[config.mk]
export PLATFORM = ihp-sg13g2
export DESIGN_NAME = uart_arbiter_flat
export DESIGN_NICKNAME = d
export VERILOG_FILES = /design/src/rtl/uart_arbiter_if.sv /design/src/rtl/uart_arbiter.sv /design/src/flat_wrapper.sv
export SDC_FILE = /design/constraint.sdc
export NUM_CORES = 1
export LEC_CHECK = 0
export ABC_AREA = 1
export BUFFER_PORTS_ARGS = -buffer_cell sg13g2_buf_2
export CELL_PAD_IN_SITES_DETAIL_PLACEMENT = 0
export CELL_PAD_IN_SITES_GLOBAL_PLACEMENT = 2
export CORE_MARGIN = 24
export CORE_UTILIZATION = 38
export CTS_BUF_LIST = sg13g2_buf_8
export DETAILED_ROUTE_END_ITERATION = 12
export PLACE_DENSITY_LB_ADDON = 0.05
export SYNTH_ARGS = -nofsm -noshare
export SYNTH_HDL_FRONTEND = slang
export SYNTH_SLANG_ARGS = --single-unit
[constraint.sdc]
create_clock -name clk -period 1.8 [get_ports clk]
set_clock_uncertainty 0.1 [all_clocks]
set_input_delay 0.09 -clock clk [delete_from_list [all_inputs] [get_ports clk]]
set_output_delay 0.09 -clock clk [all_outputs]
set_load 0.05 [all_outputs]
[src/rtl/uart_arbiter_if.sv]
// Bundle of the two requester ports and the UART buffer request port.
// The arbiter uses the slave view; the requesters and the buffer use the master view.
interface uart_arbiter_if;
    logic        m0_renable;
    logic        m1_renable;
    logic [1:0]  m0_rsize;
    logic [1:0]  m1_rsize;
    logic        m0_rdone;
    logic        m1_rdone;
    logic [31:0] m0_rdata;
    logic [31:0] m1_rdata;
    logic        m0_wenable;
    logic        m1_wenable;
    logic [1:0]  m0_wsize;
    logic [1:0]  m1_wsize;
    logic [31:0] m0_wdata;
    logic [31:0] m1_wdata;
    logic        m0_wdone;
    logic        m1_wdone;
    logic        renable;
    logic [1:0]  rsize;
    logic        rdone;
    logic [31:0] rdata;
    logic        wenable;
    logic [1:0]  wsize;
    logic [31:0] wdata;
    logic        wdone;

    modport slave (
        input  m0_renable, m1_renable, m0_rsize, m1_rsize,
        input  m0_wenable, m1_wenable, m0_wsize, m1_wsize, m0_wdata, m1_wdata,
        input  rdone, rdata, wdone,
        output m0_rdone, m1_rdone, m0_rdata, m1_rdata, m0_wdone, m1_wdone,
        output renable, rsize, wenable, wsize, wdata
    );

    modport master (
        output m0_renable, m1_renable, m0_rsize, m1_rsize,
        output m0_wenable, m1_wenable, m0_wsize, m1_wsize, m0_wdata, m1_wdata,
        output rdone, rdata, wdone,
        input  m0_rdone, m1_rdone, m0_rdata, m1_rdata, m0_wdone, m1_wdone,
        input  renable, rsize, wenable, wsize, wdata
    );
endinterface

[src/rtl/uart_arbiter.sv]
// Two-requester arbiter in front of the UART buffer. Read and write channels each
// run their own copy of the pending/grant FSM; the top level adds the size/data paths.
module uart_arbiter_core #(
    parameter bit FIXED_PRIO = 1'b0
) (
    input  logic       clk,
    input  logic       rstn,
    input  logic [1:0] i_req,
    input  logic       i_done,
    output logic [1:0] o_accept,
    output logic       o_load,
    output logic       o_winner,
    output logic       o_take,
    output logic       o_issue,
    output logic       o_grant
);
    typedef enum logic {IDLE = 1'b0, WAIT = 1'b1} state_t;

    state_t     r_state;
    state_t     w_nextState;
    logic [1:0] r_pend;
    logic [1:0] w_pendEff;
    logic [1:0] w_clearMask;
    logic       r_last;
    logic       r_grant;
    logic       r_issue;

    always_ff @(posedge clk) begin
        if (!rstn) begin
            r_state <= IDLE;
            r_pend  <= 2'b00;
            r_last  <= 1'b0;
            r_grant <= 1'b0;
            r_issue <= 1'b0;
        end else begin
            r_state <= w_nextState;
            r_issue <= o_load;
            r_pend  <= (r_pend & ~w_clearMask) | o_accept;
            if (o_load) r_grant <= o_winner;
            if (o_take) r_last <= r_grant;
        end
    end

    always_comb begin
        w_nextState = r_state;
        case (r_state)
            IDLE: if (o_load) w_nextState = WAIT;
            WAIT: if (i_done) w_nextState = IDLE;
        endcase
    end

    // A new pulse from the requester being completed this cycle is accepted,
    // and a request arriving while idle is granted at the same edge it is latched.
    always_comb begin
        o_take      = (r_state == WAIT) && i_done;
        w_clearMask = 2'b00;
        if (o_take) w_clearMask[r_grant] = 1'b1;
        o_accept    = i_req & (~r_pend | w_clearMask);
        w_pendEff   = r_pend | o_accept;
        case (w_pendEff)
            2'b10:   o_winner = 1'b1;
            2'b11:   o_winner = FIXED_PRIO ? 1'b0 : ~r_last;
            default: o_winner = 1'b0;
        endcase
        o_load      = (r_state == IDLE) && (w_pendEff != 2'b00);
    end

    assign o_issue = r_issue;
    assign o_grant = r_grant;
endmodule

module uart_arbiter #(
    parameter bit FIXED_PRIO = 1'b0
) (
    input  logic           clk,
    input  logic           rstn,
    uart_arbiter_if.slave  bus
);
    logic [1:0]  w_rAccept;
    logic        w_rLoad;
    logic        w_rWinner;
    logic        w_rTake;
    logic        w_rIssue;
    logic        w_rGrant;
    logic [1:0]  w_wAccept;
    logic        w_wLoad;
    logic        w_wWinner;
    logic        w_wTake;
    logic        w_wIssue;
    logic        w_wGrant;

    logic [1:0]  r_rSizeLat0;
    logic [1:0]  r_rSizeLat1;
    logic [1:0]  r_rsize;
    logic        r_m0Rdone;
    logic        r_m1Rdone;
    logic [31:0] r_m0Rdata;
    logic [31:0] r_m1Rdata;
    logic [1:0]  r_wSizeLat0;
    logic [1:0]  r_wSizeLat1;
    logic [31:0] r_wDataLat0;
    logic [31:0] r_wDataLat1;
    logic [1:0]  r_wsize;
    logic [31:0] r_wdata;
    logic        r_m0Wdone;
    logic        r_m1Wdone;

    logic [1:0]  w_rSizeEff0;
    logic [1:0]  w_rSizeEff1;
    logic [1:0]  w_wSizeEff0;
    logic [1:0]  w_wSizeEff1;
    logic [31:0] w_wDataEff0;
    logic [31:0] w_wDataEff1;

    uart_arbiter_core #(.FIXED_PRIO(FIXED_PRIO)) u_readArb (
        .clk      (clk),
        .rstn     (rstn),
        .i_req    ({bus.m1_renable, bus.m0_renable}),
        .i_done   (bus.rdone),
        .o_accept (w_rAccept),
        .o_load   (w_rLoad),
        .o_winner (w_rWinner),
        .o_take   (w_rTake),
        .o_issue  (w_rIssue),
        .o_grant  (w_rGrant)
    );

    uart_arbiter_core #(.FIXED_PRIO(FIXED_PRIO)) u_writeArb (
        .clk      (clk),
        .rstn     (rstn),
        .i_req    ({bus.m1_wenable, bus.m0_wenable}),
        .i_done   (bus.wdone),
        .o_accept (w_wAccept),
        .o_load   (w_wLoad),
        .o_winner (w_wWinner),
        .o_take   (w_wTake),
        .o_issue  (w_wIssue),
        .o_grant  (w_wGrant)
    );

    // A request granted at the edge it arrives has not been latched yet, so bypass it.
    assign w_rSizeEff0 = w_rAccept[0] ? bus.m0_rsize : r_rSizeLat0;
    assign w_rSizeEff1 = w_rAccept[1] ? bus.m1_rsize : r_rSizeLat1;
    assign w_wSizeEff0 = w_wAccept[0] ? bus.m0_wsize : r_wSizeLat0;
    assign w_wSizeEff1 = w_wAccept[1] ? bus.m1_wsize : r_wSizeLat1;
    assign w_wDataEff0 = w_wAccept[0] ? bus.m0_wdata : r_wDataLat0;
    assign w_wDataEff1 = w_wAccept[1] ? bus.m1_wdata : r_wDataLat1;

    always_ff @(posedge clk) begin
        if (!rstn) begin
            r_rSizeLat0 <= 2'b00;
            r_rSizeLat1 <= 2'b00;
            r_rsize     <= 2'b00;
            r_m0Rdone   <= 1'b0;
            r_m1Rdone   <= 1'b0;
            r_m0Rdata   <= 32'h0;
            r_m1Rdata   <= 32'h0;
        end else begin
            if (w_rAccept[0]) r_rSizeLat0 <= bus.m0_rsize;
            if (w_rAccept[1]) r_rSizeLat1 <= bus.m1_rsize;
            if (w_rLoad) r_rsize <= w_rWinner ? w_rSizeEff1 : w_rSizeEff0;
            r_m0Rdone <= w_rTake && !w_rGrant;
            r_m1Rdone <= w_rTake && w_rGrant;
            if (w_rTake && !w_rGrant) r_m0Rdata <= bus.rdata;
            if (w_rTake && w_rGrant) r_m1Rdata <= bus.rdata;
        end
    end

    always_ff @(posedge clk) begin
        if (!rstn) begin
            r_wSizeLat0 <= 2'b00;
            r_wSizeLat1 <= 2'b00;
            r_wDataLat0 <= 32'h0;
            r_wDataLat1 <= 32'h0;
            r_wsize     <= 2'b00;
            r_wdata     <= 32'h0;
            r_m0Wdone   <= 1'b0;
            r_m1Wdone   <= 1'b0;
        end else begin
            if (w_wAccept[0]) begin
                r_wSizeLat0 <= bus.m0_wsize;
                r_wDataLat0 <= bus.m0_wdata;
            end
            if (w_wAccept[1]) begin
                r_wSizeLat1 <= bus.m1_wsize;
                r_wDataLat1 <= bus.m1_wdata;
            end
            if (w_wLoad) begin
                r_wsize <= w_wWinner ? w_wSizeEff1 : w_wSizeEff0;
                r_wdata <= w_wWinner ? w_wDataEff1 : w_wDataEff0;
            end
            r_m0Wdone <= w_wTake && !w_wGrant;
            r_m1Wdone <= w_wTake && w_wGrant;
        end
    end

    assign bus.renable  = w_rIssue;
    assign bus.rsize    = r_rsize;
    assign bus.m0_rdone = r_m0Rdone;
    assign bus.m1_rdone = r_m1Rdone;
    assign bus.m0_rdata = r_m0Rdata;
    assign bus.m1_rdata = r_m1Rdata;
    assign bus.wenable  = w_wIssue;
    assign bus.wsize    = r_wsize;
    assign bus.wdata    = r_wdata;
    assign bus.m0_wdone = r_m0Wdone;
    assign bus.m1_wdone = r_m1Wdone;
endmodule

[src/flat_wrapper.sv]
// flat-port wrapper written by rule: the top's interface ports become plain ports
module uart_arbiter_flat 
#(
    parameter bit FIXED_PRIO = 1'b0
)
  (clk, rstn, bus_m0_renable, bus_m1_renable, bus_m0_rsize, bus_m1_rsize, bus_m0_wenable, bus_m1_wenable, bus_m0_wsize, bus_m1_wsize, bus_m0_wdata, bus_m1_wdata, bus_rdone, bus_rdata, bus_wdone, bus_m0_rdone, bus_m1_rdone, bus_m0_rdata, bus_m1_rdata, bus_m0_wdone, bus_m1_wdone, bus_renable, bus_rsize, bus_wenable, bus_wsize, bus_wdata);
  uart_arbiter_if bus_i ();
  input  logic clk;
  input  logic rstn;
  input wire logic [$bits(bus_i.m0_renable)-1:0] bus_m0_renable;
  input wire logic [$bits(bus_i.m1_renable)-1:0] bus_m1_renable;
  input wire logic [$bits(bus_i.m0_rsize)-1:0] bus_m0_rsize;
  input wire logic [$bits(bus_i.m1_rsize)-1:0] bus_m1_rsize;
  input wire logic [$bits(bus_i.m0_wenable)-1:0] bus_m0_wenable;
  input wire logic [$bits(bus_i.m1_wenable)-1:0] bus_m1_wenable;
  input wire logic [$bits(bus_i.m0_wsize)-1:0] bus_m0_wsize;
  input wire logic [$bits(bus_i.m1_wsize)-1:0] bus_m1_wsize;
  input wire logic [$bits(bus_i.m0_wdata)-1:0] bus_m0_wdata;
  input wire logic [$bits(bus_i.m1_wdata)-1:0] bus_m1_wdata;
  input wire logic [$bits(bus_i.rdone)-1:0] bus_rdone;
  input wire logic [$bits(bus_i.rdata)-1:0] bus_rdata;
  input wire logic [$bits(bus_i.wdone)-1:0] bus_wdone;
  output wire logic [$bits(bus_i.m0_rdone)-1:0] bus_m0_rdone;
  output wire logic [$bits(bus_i.m1_rdone)-1:0] bus_m1_rdone;
  output wire logic [$bits(bus_i.m0_rdata)-1:0] bus_m0_rdata;
  output wire logic [$bits(bus_i.m1_rdata)-1:0] bus_m1_rdata;
  output wire logic [$bits(bus_i.m0_wdone)-1:0] bus_m0_wdone;
  output wire logic [$bits(bus_i.m1_wdone)-1:0] bus_m1_wdone;
  output wire logic [$bits(bus_i.renable)-1:0] bus_renable;
  output wire logic [$bits(bus_i.rsize)-1:0] bus_rsize;
  output wire logic [$bits(bus_i.wenable)-1:0] bus_wenable;
  output wire logic [$bits(bus_i.wsize)-1:0] bus_wsize;
  output wire logic [$bits(bus_i.wdata)-1:0] bus_wdata;
  assign bus_i.m0_renable = bus_m0_renable;
  assign bus_i.m1_renable = bus_m1_renable;
  assign bus_i.m0_rsize = bus_m0_rsize;
  assign bus_i.m1_rsize = bus_m1_rsize;
  assign bus_i.m0_wenable = bus_m0_wenable;
  assign bus_i.m1_wenable = bus_m1_wenable;
  assign bus_i.m0_wsize = bus_m0_wsize;
  assign bus_i.m1_wsize = bus_m1_wsize;
  assign bus_i.m0_wdata = bus_m0_wdata;
  assign bus_i.m1_wdata = bus_m1_wdata;
  assign bus_i.rdone = bus_rdone;
  assign bus_i.rdata = bus_rdata;
  assign bus_i.wdone = bus_wdone;
  assign bus_m0_rdone = bus_i.m0_rdone;
  assign bus_m1_rdone = bus_i.m1_rdone;
  assign bus_m0_rdata = bus_i.m0_rdata;
  assign bus_m1_rdata = bus_i.m1_rdata;
  assign bus_m0_wdone = bus_i.m0_wdone;
  assign bus_m1_wdone = bus_i.m1_wdone;
  assign bus_renable = bus_i.renable;
  assign bus_rsize = bus_i.rsize;
  assign bus_wenable = bus_i.wenable;
  assign bus_wsize = bus_i.wsize;
  assign bus_wdata = bus_i.wdata;
  uart_arbiter #(.FIXED_PRIO(FIXED_PRIO)) u_core (.clk(clk), .rstn(rstn), .bus(bus_i));
endmodule
==> insert_results.sql, run 1 <==
INSERT INTO impl_metrics (metric_group, metric, value, unit) VALUES
('synth', 'syn_area', '15500', 'sq um'),
('timing', 'final_hold_viol_count', '0', ''),
('timing', 'fmax', '0.643', 'GHz'),
('route', 'drt.antenna.violating_nets', '0', ''),
('final_layout', 'filler_cell_count_in_the_final_layout', '2284', ''),
('timing', 'setup_viol_count_final', '0', ''),
('final_layout', 'flow.area_growth_from_synthesis', '40.1', '%'),
('setup_path', 'worstPathRequired', '1.88', 'ns'),
('timing', 'tightestPinTransition', '0.371', 'ns'),
('route', 'via_count', '7537', ''),
('outcome', 'outcome', 'finished, violations left', ''),
('timing', 'post-route-period-util', '86.4', '%'),
('die', 'die_area', '62500', 'sq um'),
('die', 'initial_utilization', '39.1', '%'),
('synth', 'synth-seq-cells', '188', ''),
('synth', 'synth_warnings', '1', ''),
('final_layout', 'final_nets', '1647', ''),
('global_routing', 'grt_first_pass_wirelength', '56900', 'um'),
('global_routing', 'grt_remaining_overflow', '0', ''),
('final_layout', 'fin_cells', '1537', ''),
('clock_tree', 'clk-insertion-delay-late', '0.31', 'ns'),
('timing', 'max_fanout_violation_count', '1', ''),
('setup_path', 'worstPathArrival', '1.64', 'ns'),
('die', 'floorplan.tapcells', '0', ''),
('clock_tree', 'cts-buffers-inserted', '49', ''),
('clock_tree', 'path_clk_slew', '0.03', 'ns'),
('placement', 'placed_cells_incl_taps', '1382', ''),
('synth', 'synth_top_cells_by_area', 'sg13g2_dfrbpq_1 59%, sg13g2_nand2_1 9.3%, sg13g2_nand3_1 7.1%, sg13g2_a21oi_1 5.0%, sg13g2_o21ai_1 4.7%', ''),
('die', 'chipWidth', '250', 'um'),
('clock_tree', 'clock_path_buffers', '3', ''),
('clock_tree', 'tritoncts_clock_tree', 'built', ''),
('final_layout', 'antenna-diode-count', '0', ''),
('final_layout', 'drive_gt1_share', '18.7', '%'),
('power_and_ir_drop', 'static-leakage-power', '1240', 'nW'),
('route', 'vias_per_instance', '4.90', ''),
('synth', 'post-synth-top-area-fraction', '59.4', '%'),
('setup_path', 'path_class', 'reg -> reg', ''),
('clock_tree', 'ctsHtreeMaxLevel', '5', ''),
('power_and_ir_drop', 'finalPower', '10.3', 'mW'),
('die', 'row_count', '52', ''),
('die', 'core', '39600', 'sq um'),
('synth', 'yosys.cell_types.count', '22', ''),
('route', 'totalWireLength', '37600', 'um'),
('clock_tree', 'cts_sinks', '188', ''),
('clock_tree', 'buffer_cell_driving_the_clock_tree_root', 'sg13g2_buf_8', ''),
('job', 'maxCapViolations', '0', ''),
('timing', 'relSlewSlack', '85.2', '%'),
('power_and_ir_drop', 'vdd_drop_max', '6.37', 'mV'),
('setup_path', 'critPathMaxFanout', '8', ''),
('global_routing', 'first_global_vias', '8280', ''),
('synth', 'syn-mean-instance-area', '16.5', 'sq um'),
('placement', 'final_estimated_routing_congestion_in_global_placement', '0.544', ''),
('global_routing', 'number_of_antenna_violations_at_the_first_check_in_global_routing', '0', ''),
('placement', 'detailedPlacementHpwl', '29700', 'um'),
('setup_path', 'setup.worst_path.end_class', 'register', ''),
('route', 'route.detailed.drc', '0', ''),
('power_and_ir_drop', 'power-per-cell-area', '476', 'nW/um^2'),
('worst_hold_path', 'holdCritPathClass', 'in -> reg', ''),
('route', 'detail_route.iter0.violations', '237', ''),
('synth', 'post_synth_inst_count', '939', ''),
('route', 'dr_pass1_iterations', '6', ''),
('die', 'num_io_pins', '218', ''),
('synth', 'synth-seq-area-share', '59.4', '%'),
('timing', 'final_max_slew_viol_count', '0', ''),
('global_routing', 'largest_net_degree_at_the_start_of_global_routing', '17', ''),
('timing', 'final_period_minus_worst_setup_slack', '1.56', 'ns'),
('die', 'dieHeight', '250', 'um'),
('placement', 'buffers_on_ports', '217', ''),
('route', 'post_drt_wl_per_cell', '24.5', 'um'),
('global_routing', 'groute.usage.overall', '8.05', '%'),
('setup_path', 'cp-start-kind', 'register', ''),
('timing', 'grt_setup_unrepaired', 'no', ''),
('timing', 'setup-tns-final', '0', 'ns'),
('outcome', 'failing_checks', 'max-fanout violations', ''),
('synth', 'synth_top_cell_by_area', 'sg13g2_dfrbpq_1', '');
-- flip-flops by register name, indices dropped and copies added, names as in the netlist, 2 cells and up --
name / cells
u_core.r_wDataLat1: 32
u_core.r_rSizeLat0: 2
u_core.r_rSizeLat1: 2
u_core.bus.m1_rdata: 32
u_core.bus.wsize: 2
u_core.bus.m0_rdata: 32
u_core.r_wSizeLat0: 2
u_core.bus.wdata: 32
u_core.u_readArb.r_pend: 2
u_core.r_wSizeLat1: 2
u_core.r_wDataLat0: 32
u_core.u_writeArb.r_pend: 2
u_core.bus.rsize: 2
-- where the power goes --
group          switching [mW]  total (mW)  internal (mW)
Sequential             0.0626        6.03           5.96
Combinational           0.683        1.11          0.427
Clock                    1.19        3.19           2.00
Total                    1.94        10.3           8.39
-- metal layers --
layer / vias up / wire length (um) / part of all wire [%] / track usage (%)
Metal1: 4190 / - / - / -
Metal2: 3316 / 20000 / 53 / 19.1
Metal3: 31 / 17400 / 46 / 13.6
Metal4: 0 / 246 / 0.65 / 0
Metal5: - / 0 / 0 / 0
-- area by class of cell --
class | count | area [sq um] | area share, %
clock buffer | 49 | 1160 | 5.32
clock inverter | 4 | 21.8 | 0.100
inverter | 102 | 557 | 2.57
multi-input combinational | 585 | 4990 | 23.0
sequential | 188 | 9210 | 42.4
tie | 188 | 1360 | 6.29
timing repair buffer | 421 | 4410 | 20.3
-- critical path, cell delays in order, from the launching register on --
cell and delay [ns]:
sg13g2_dfrbpq_1 0.24, sg13g2_nand3_1 0.19, sg13g2_nand2_2 0.09, sg13g2_buf_1 0.19, sg13g2_nand3_1 0.13, sg13g2_dlygate4sd3_1 0.42, sg13g2_a21oi_1 0.07
-- through the flow --
| step | instance area [sq um] | util, % | worst slack [ns] | hold slack (ns) |
|---|---|---|---|---|
| CTS | 21700 | 54.8 | 0.226 | 0.00421 |
| floorplan | 16900 | - | 0.644 | 0.0894 |
| global placement | 18900 | 47.6 | 0.308 | 0.164 |
| global route | 21700 | 54.8 | 0.106 | 0.00230 |
| detailed placement | 18900 | 47.6 | 0.302 | 0.168 |
| finish | 21700 | 54.8 | 0.244 | 0.0137 |
-- cells in the mapped netlist (all sizes together) --
master / n
nor2b: 11
nand3b: 5
dfrbpq: 188
nand3: 122
and3: 14
a21o: 1
nor3: 4
nand2: 204
o21ai: 81
nand2b: 15
nor2: 28
tiehi: 1
buf: 63
a21oi: 86
and2: 14
inv: 102
-- worst paths after layout --
| path | slack (ns) | end | cells past startpoint | startpoint |
|---|---|---|---|---|
| min | 0.01 | u_core.r_wSizeLat0[0] | 4 | bus_m0_wsize[0] |
| min reg2reg | 0.18 | u_core.bus.m1_rdata[20] | 2 | u_core.bus.m1_rdata[20] |
| max reg2reg | 0.24 | u_core.r_wDataLat1[18] | 6 | u_core.u_writeArb.r_state |
| max | 0.24 | u_core.r_wDataLat1[18] | 6 | u_core.u_writeArb.r_state |
-- timing repair --
item	4_1_cts	5_1_grt
setup buffers	0	0
hold buffers	102	0
gates resized for setup	0	0
hold endpoints to repair	166	0
-- layout by cell type (no fill, tap or decap) --
cell / instances
sg13g2_a21o_1: 1
sg13g2_a21oi_1: 86
sg13g2_and2_1: 14
sg13g2_and3_1: 14
sg13g2_buf_1: 89
sg13g2_buf_2: 228
sg13g2_buf_4: 2
sg13g2_buf_8: 49
sg13g2_dfrbpq_1: 188
sg13g2_dlygate4sd3_1: 102
sg13g2_inv_1: 105
sg13g2_inv_2: 1
sg13g2_nand2_1: 199
sg13g2_nand2_2: 5
sg13g2_nand2b_1: 15
sg13g2_nand3_1: 122
sg13g2_nand3b_1: 5
sg13g2_nor2_1: 25
sg13g2_nor2_2: 3
sg13g2_nor2b_1: 11
sg13g2_nor3_1: 4
sg13g2_o21ai_1: 81
sg13g2_tiehi: 188
-- cell families (layout without fill, tap and decap cells) --
logic type      Yosys count  count (layout)  share of synthesized area (%)
buf+inv                 165             576                           8.31
other cells               1             188                         0.0468
compound gates          168             168                           9.86
flops                   188             188                           59.4
simple gates            417             417                           22.3
(Power assumes the default switching activity.)
==> inputs of run 2 (changes only) <==
==> constraint.sdc (replaced) <==
create_clock -name clk -period 1.96 [get_ports clk]
set_clock_uncertainty 0.1 [all_clocks]
set_input_delay 0.098 -clock clk [delete_from_list [all_inputs] [get_ports clk]]
set_output_delay 0.098 -clock clk [all_outputs]
set_load 0.05 [all_outputs]
==> insert_results.sql, run 2 (synthesis gave the netlist of run 1 again) <==
INSERT INTO impl_metrics (metric_group, metric, value, unit) VALUES
('route', 'detail_route.iter0.violations', '238', ''),
('global_routing', 'grt_remaining_overflow', '0', ''),
('timing', 'grt_setup_unrepaired', 'no', ''),
('setup_path', 'timing.critical_path.slowest_cell_delay', '0.39', 'ns'),
('die', 'core', '39600', 'sq um'),
('clock_tree', 'clock_path_buffers', '3', ''),
('route', 'route.detailed.drc', '0', ''),
('die', 'chipWidth', '250', 'um'),
('clock_tree', 'path_clk_slew', '0.03', 'ns'),
('die', 'floorplan.tapcells', '0', ''),
('final_layout', 'flow.area_growth_from_synthesis', '39.8', '%'),
('setup_path', 'worst_path_most_repeated_cell', 'sg13g2_nand3_1', ''),
('timing', 'max_fanout_violation_count', '1', ''),
('setup_path', 'cpMaxStageDelayCell', 'sg13g2_dlygate4sd3_1', ''),
('route', 'dr_wl_metal4', '326', 'um'),
('timing', 'post-route-period-util', '91.0', '%'),
('final_layout', 'filler_cell_count_in_the_final_layout', '2301', ''),
('power_and_ir_drop', 'vdd_drop_max', '16.2', 'mV'),
('die', 'initial_utilization', '39.1', '%'),
('route', 'vias_per_instance', '4.90', ''),
('route', 'dr_pass1_iterations', '4', ''),
('timing', 'setup_viol_count_final', '0', ''),
('clock_tree', 'ctsHtreeMaxLevel', '5', ''),
('global_routing', 'number_of_antenna_violations_at_the_first_check_in_global_routing', '0', ''),
('power_and_ir_drop', 'power-per-cell-area', '438', 'nW/um^2'),
('setup_path', 'path_class', 'reg -> reg', ''),
('power_and_ir_drop', 'static-leakage-power', '1240', 'nW'),
('global_routing', 'groute.usage.overall', '8.04', '%'),
('die', 'dieHeight', '250', 'um'),
('timing', 'final_hold_viol_count', '0', ''),
('final_layout', 'antenna-diode-count', '0', ''),
('final_layout', 'final_nets', '1641', ''),
('setup_path', 'cells_along_the_critical_path', 'nand3_1 -> nand2_2 -> buf_2 -> buf_2 -> nand3_1 -> dlygate4sd3_1 -> a21oi_1 -> nand2_1 -> nand3_1', ''),
('timing', 'setup-tns-final', '0', 'ns'),
('job', 'maxCapViolations', '0', ''),
('setup_path', 'critPathMaxFanout', '8', ''),
('global_routing', 'first_global_vias', '8272', ''),
('route', 'route.metal3.wl', '17100', 'um'),
('route', 'detail_route.wirelength.metal2', '20100', 'um'),
('route', 'drt.antenna.violating_nets', '0', ''),
('global_routing', 'largest_net_degree_at_the_start_of_global_routing', '17', ''),
('timing', 'relSlewSlack', '84.7', '%'),
('global_routing', 'grt_first_pass_wirelength', '56800', 'um'),
('final_layout', 'final_common_cell', 'sg13g2_buf_2', ''),
('setup_path', 'worstPathRequired', '2.05', 'ns'),
('clock_tree', 'clk-insertion-delay-late', '0.31', 'ns'),
('clock_tree', 'cts-buffers-inserted', '49', ''),
('final_layout', 'layout.cell_area.non_filler', '21700', 'sq um'),
('timing', 'final_period_minus_worst_setup_slack', '1.78', 'ns'),
('setup_path', 'cp-start-kind', 'register', ''),
('die', 'row_count', '52', ''),
('outcome', 'outcome', 'finished, violations left', ''),
('setup_path', 'worstPathArrival', '1.87', 'ns'),
('setup_path', 'setup.worst_path.end_class', 'register', ''),
('worst_hold_path', 'holdCritPathClass', 'in -> reg', ''),
('clock_tree', 'cts_sinks', '188', ''),
('placement', 'dpl_cell_area', '18800', 'sq um'),
('clock_tree', 'cts_setup_buffers', '0', ''),
('timing', 'tightestPinTransition', '0.385', 'ns'),
('die', 'die_area', '62500', 'sq um'),
('placement', 'detailedPlacementHpwl', '29600', 'um'),
('timing', 'final_max_slew_viol_count', '0', ''),
('die', 'num_io_pins', '218', ''),
('outcome', 'failing_checks', 'max-fanout violations', ''),
('placement', 'final_estimated_routing_congestion_in_global_placement', '0.545', ''),
('placement', 'buffers_on_ports', '217', ''),
('route', 'post_drt_wl_per_cell', '24.6', 'um'),
('timing', 'fmax', '0.561', 'GHz'),
('route', 'via_count', '7497', ''),
('clock_tree', 'tritoncts_clock_tree', 'built', ''),
('route', 'totalWireLength', '37600', 'um'),
('clock_tree', 'buffer_cell_driving_the_clock_tree_root', 'sg13g2_buf_8', ''),
('final_layout', 'layout_common_cells', '225 x sg13g2_buf_2, 199 x sg13g2_nand2_1, 188 x sg13g2_dfrbpq_1, 188 x sg13g2_tiehi, 122 x sg13g2_nand3_1', ''),
('final_layout', 'drive_gt1_share', '18.5', '%');
[run 2: cell type report]
type	count	area, sq um	share of cell area [%]
clock buffers	49	1160	5.34
flip-flops and latches	188	9210	42.5
multi-input cells	585	4990	23.0
inverters	102	557	2.57
clock inverters	4	21.8	0.101
repair buffers	415	4360	20.1
tie cells	188	1360	6.30
[run 2: path summary, 6_finish.rpt]
check	to	cells past startpoint	slack, ns	from
max	u_core.bus.wdata[21]	9	0.18	u_core.u_writeArb.r_state
min	u_core.bus.m1_rdone	3	0.0006	rstn
max reg2reg	u_core.bus.wdata[21]	9	0.18	u_core.u_writeArb.r_state
min reg2reg	u_core.bus.m1_rdata[18]	2	0.18	u_core.bus.m1_rdata[18]
[run 2: report_power, final]
group	internal, mW	switching, mW
registers	5.48	0.0604
logic	0.388	0.623
clock network	1.84	1.09
[run 2: timing repair]
action,CTS,global route
hold buffers,101,2
endpoints found under the setup margin,0,2
hold endpoints to repair,163,2
gates resized for setup,0,1
[run 2: per-stage QoR]
stage                     hold slack, ns  utilization, %  worst slack (ns)  cells  power [mW]
after detailed placement           0.176            47.4             0.426   1375        6.48
final                           0.000571            54.7             0.177   1531        9.48
after global placement             0.175            47.4             0.432   1375        6.47
after global routing             0.00550            54.7           0.00973   1531        9.84
after CTS                        0.00377            54.6            0.0787   1529        9.56
after floorplan                   0.0974               -             0.804   1126        6.17
[run 2: critical path: cells and delay by family (launching register included)]
| family | cells | cell delay (ns) |
|---|---|---|
| AOI/OAI and AO/OA | 1 | 0.09 |
| and+or+nand+nor | 5 | 0.48 |
| DFF | 1 | 0.25 |
| buffers and inverters | 3 | 0.72 |
[run 2: routing by layer]
| layer | vias up | global-route usage, % | share of wire (%) |
|---|---|---|---|
| Metal5 | - | 0 | 0 |
| Metal4 | 0 | 0 | 0.87 |
| Metal3 | 54 | 13.5 | 46 |
| Metal2 | 3269 | 19.2 | 54 |
| Metal1 | 4174 | - | - |
==> inputs of run 3 (changes only) <==
--- a/config.mk
+++ b/config.mk
@@ -13,7 +13,9 @@
 export CORE_UTILIZATION = 38
 export CTS_BUF_LIST = sg13g2_buf_8
 export DETAILED_ROUTE_END_ITERATION = 12
-export PLACE_DENSITY_LB_ADDON = 0.05
+export PLACE_DENSITY = 0.89
+export REMOVE_ABC_BUFFERS = 1
+export SKIP_CTS_REPAIR_TIMING = 1
 export SYNTH_ARGS = -nofsm -noshare
 export SYNTH_HDL_FRONTEND = slang
 export SYNTH_SLANG_ARGS = --single-unit
==> insert_results.sql, run 3 (synthesis gave the netlist of run 1 again) <==
INSERT INTO impl_metrics (metric_group, metric, value, unit) VALUES
('power_and_ir_drop', 'finalPower', '9.48', 'mW'),
('final_layout', 'layout_common_cells', '224 x sg13g2_buf_2, 199 x sg13g2_nand2_1, 188 x sg13g2_dfrbpq_1, 188 x sg13g2_tiehi, 122 x sg13g2_nand3_1', ''),
('clock_tree', 'clk-insertion-delay-late', '0.30', 'ns'),
('placement', 'dp_worst_setup_slack', '0.304', 'ns'),
('setup_path', 'worstPathArrival', '1.74', 'ns'),
('clock_tree', 'cts_sinks', '188', ''),
('route', 'detail_route.iter0.violations', '199', ''),
('setup_path', 'worst_r2r_endpoint', 'u_core.bus.wdata[25]', ''),
('global_routing', 'first_global_vias', '7583', ''),
('route', 'drt.antenna.violating_nets', '0', ''),
('clock_tree', 'buffer_cell_driving_the_clock_tree_root', 'sg13g2_buf_8', ''),
('setup_path', 'critical_path.reg2reg.startpoint', 'u_core.u_writeArb.r_state', ''),
('timing', 'relSlewSlack', '82.1', '%'),
('timing', 'grt_setup_unrepaired', 'no', ''),
('worst_hold_path', 'min-delay-start', 'bus_m0_rsize[0]', ''),
('timing', 'final_hold_viol_count', '1', ''),
('global_routing', 'grt_remaining_overflow', '0', ''),
('route', 'vias_per_instance', '4.87', ''),
('setup_path', 'worst-r2r-cell-count', '9', ''),
('global_routing', 'number_of_antenna_violations_at_the_first_check_in_global_routing', '0', ''),
('setup_path', 'critPathMaxFanout', '8', ''),
('outcome', 'failing_checks', 'negative hold slack, max-fanout violations', ''),
('route', 'via_count', '7430', ''),
('timing', 'final.setup.worst_slack', '0.304', 'ns'),
('timing', 'setup_viol_count_final', '0', ''),
('outcome', 'outcome', 'finished, violations left', ''),
('die', 'row_count', '52', ''),
('setup_path', 'cp-start-kind', 'register', ''),
('placement', 'buffers_on_ports', '217', ''),
('die', 'initial_utilization', '39.1', '%'),
('die', 'dieHeight', '250', 'um'),
('global_routing', 'groute.usage.overall', '7.71', '%'),
('setup_path', 'critical_path.startpoint', 'u_core.u_writeArb.r_state', ''),
('setup_path', 'r2r_setup_slack', '0.30', 'ns'),
('die', 'die_area', '62500', 'sq um'),
('power_and_ir_drop', 'vdd_drop_max', '10.7', 'mV'),
('route', 'post_drt_wl_per_cell', '24.6', 'um'),
('route', 'detail_route.wirelength.metal2', '19900', 'um'),
('timing', 'final_max_slew_viol_count', '0', ''),
('route', 'route.detailed.drc', '0', ''),
('die', 'floorplan.tapcells', '0', ''),
('timing', 'tightestPinTransition', '0.450', 'ns'),
('setup_path', 'path_class', 'reg -> reg', ''),
('worst_hold_path', 'holdCritPathClass', 'in -> reg', ''),
('die', 'chipWidth', '250', 'um'),
('clock_tree', 'cts-buffers-inserted', '49', ''),
('worst_hold_path', 'worst_hold_path.endpoint', 'u_core.r_rSizeLat0[0]', ''),
('timing', 'fmax', '0.604', 'GHz'),
('route', 'dr_pass1_iterations', '4', ''),
('clock_tree', 'tritoncts_clock_tree', 'built', ''),
('clock_tree', 'clock_path_buffers', '3', ''),
('die', 'num_io_pins', '218', ''),
('final_layout', 'drive_gt1_share', '18.6', '%'),
('route', 'dr_wl_metal4', '307', 'um'),
('placement', 'final_estimated_routing_congestion_in_global_placement', '0.572', ''),
('job', 'maxCapViolations', '0', ''),
('global_routing', 'largest_net_degree_at_the_start_of_global_routing', '17', ''),
('die', 'core', '39600', 'sq um'),
('final_layout', 'final_common_cell', 'sg13g2_buf_2', ''),
('placement', 'placed_cells_incl_taps', '1372', ''),
('global_routing', 'grt_first_pass_wirelength', '54200', 'um'),
('final_layout', 'flow.area_growth_from_synthesis', '39.4', '%'),
('setup_path', 'setup.worst_path.end_class', 'register', ''),
('route', 'totalWireLength', '37500', 'um'),
('placement', 'detailedPlacementHpwl', '29800', 'um'),
('final_layout', 'fin_cells', '1525', ''),
('power_and_ir_drop', 'static-leakage-power', '1250', 'nW'),
('timing', 'hold_slack', '-0.00813', 'ns'),
('setup_path', 'worstPathRequired', '2.05', 'ns'),
('worst_hold_path', 'worst_hold_path_cell_count', '4', ''),
('clock_tree', 'path_clk_slew', '0.03', 'ns'),
('timing', 'max_fanout_violation_count', '1', ''),
('timing', 'final_period_minus_worst_setup_slack', '1.66', 'ns'),
('final_layout', 'final_nets', '1635', ''),
('final_layout', 'antenna-diode-count', '0', ''),
('clock_tree', 'ctsHtreeMaxLevel', '5', ''),
('power_and_ir_drop', 'power-per-cell-area', '439', 'nW/um^2'),
('timing', 'post-route-period-util', '84.5', '%'),
('route', 'route.metal3.wl', '17200', 'um');
==> run 3: report_power, final <==
| part | internal (mW) | switching, mW | total (mW) |
|---|---|---|---|
| logic | 0.384 | 0.623 | 1.01 |
| clock network | 1.84 | 1.10 | 2.93 |
| registers | 5.48 | 0.0634 | 5.54 |
==> run 3: through the flow <==
step	setup TNS, ns	util, %	cell area [sq um]
final	0	54.5	21600
after global routing	0	54.5	21600
after CTS	0	50.4	20000
after detailed placement	0	47.4	18800
after global placement	0	47.4	18800
after floorplan	-6.14	-	16100
==> run 3: how the worst max path moves through the flow <==
stage / end / slack, ns
finish: u_core.bus.wdata[25] / 0.30
global route: u_core.bus.wdata[21] / 0.11
CTS: u_core.bus.wdata[21] / 0.29
detailed placement: u_core.bus.wdata[21] / 0.30
global placement: u_core.bus.wdata[21] / 0.34
floorplan: u_core.bus.rsize[0] / -0.37
==> run 3: routing by layer <==
metal / up-vias / share of wire, % / track usage, %
Metal5: - / 0 / 0
Metal4: 0 / 0.82 / 0.0418
Metal2: 3207 / 53 / 17.9
Metal1: 4167 / - / -
Metal3: 56 / 46 / 13.3
==> run 3: final cells by class <==
type,instances,area (sq um)
fillers,2276,18000
tie cells,188,1360
inverters,102,557
clock inverters,4,21.8
multi-input cells,585,4990
flip-flops and latches,188,9210
clock buffers,49,1160
repair buffers,409,4310
==> run 3: worst max-delay path: stages (launching register included) <==
cell             delay, ns
sg13g2_dfrbpq_1       0.24
sg13g2_nand3_1        0.20
sg13g2_nand2_2        0.07
sg13g2_buf_1          0.19
sg13g2_buf_1          0.20
sg13g2_buf_1          0.20
sg13g2_nand3_1        0.14
sg13g2_nand2_1        0.06
sg13g2_nand3_1        0.08
sg13g2_nand3_1        0.06
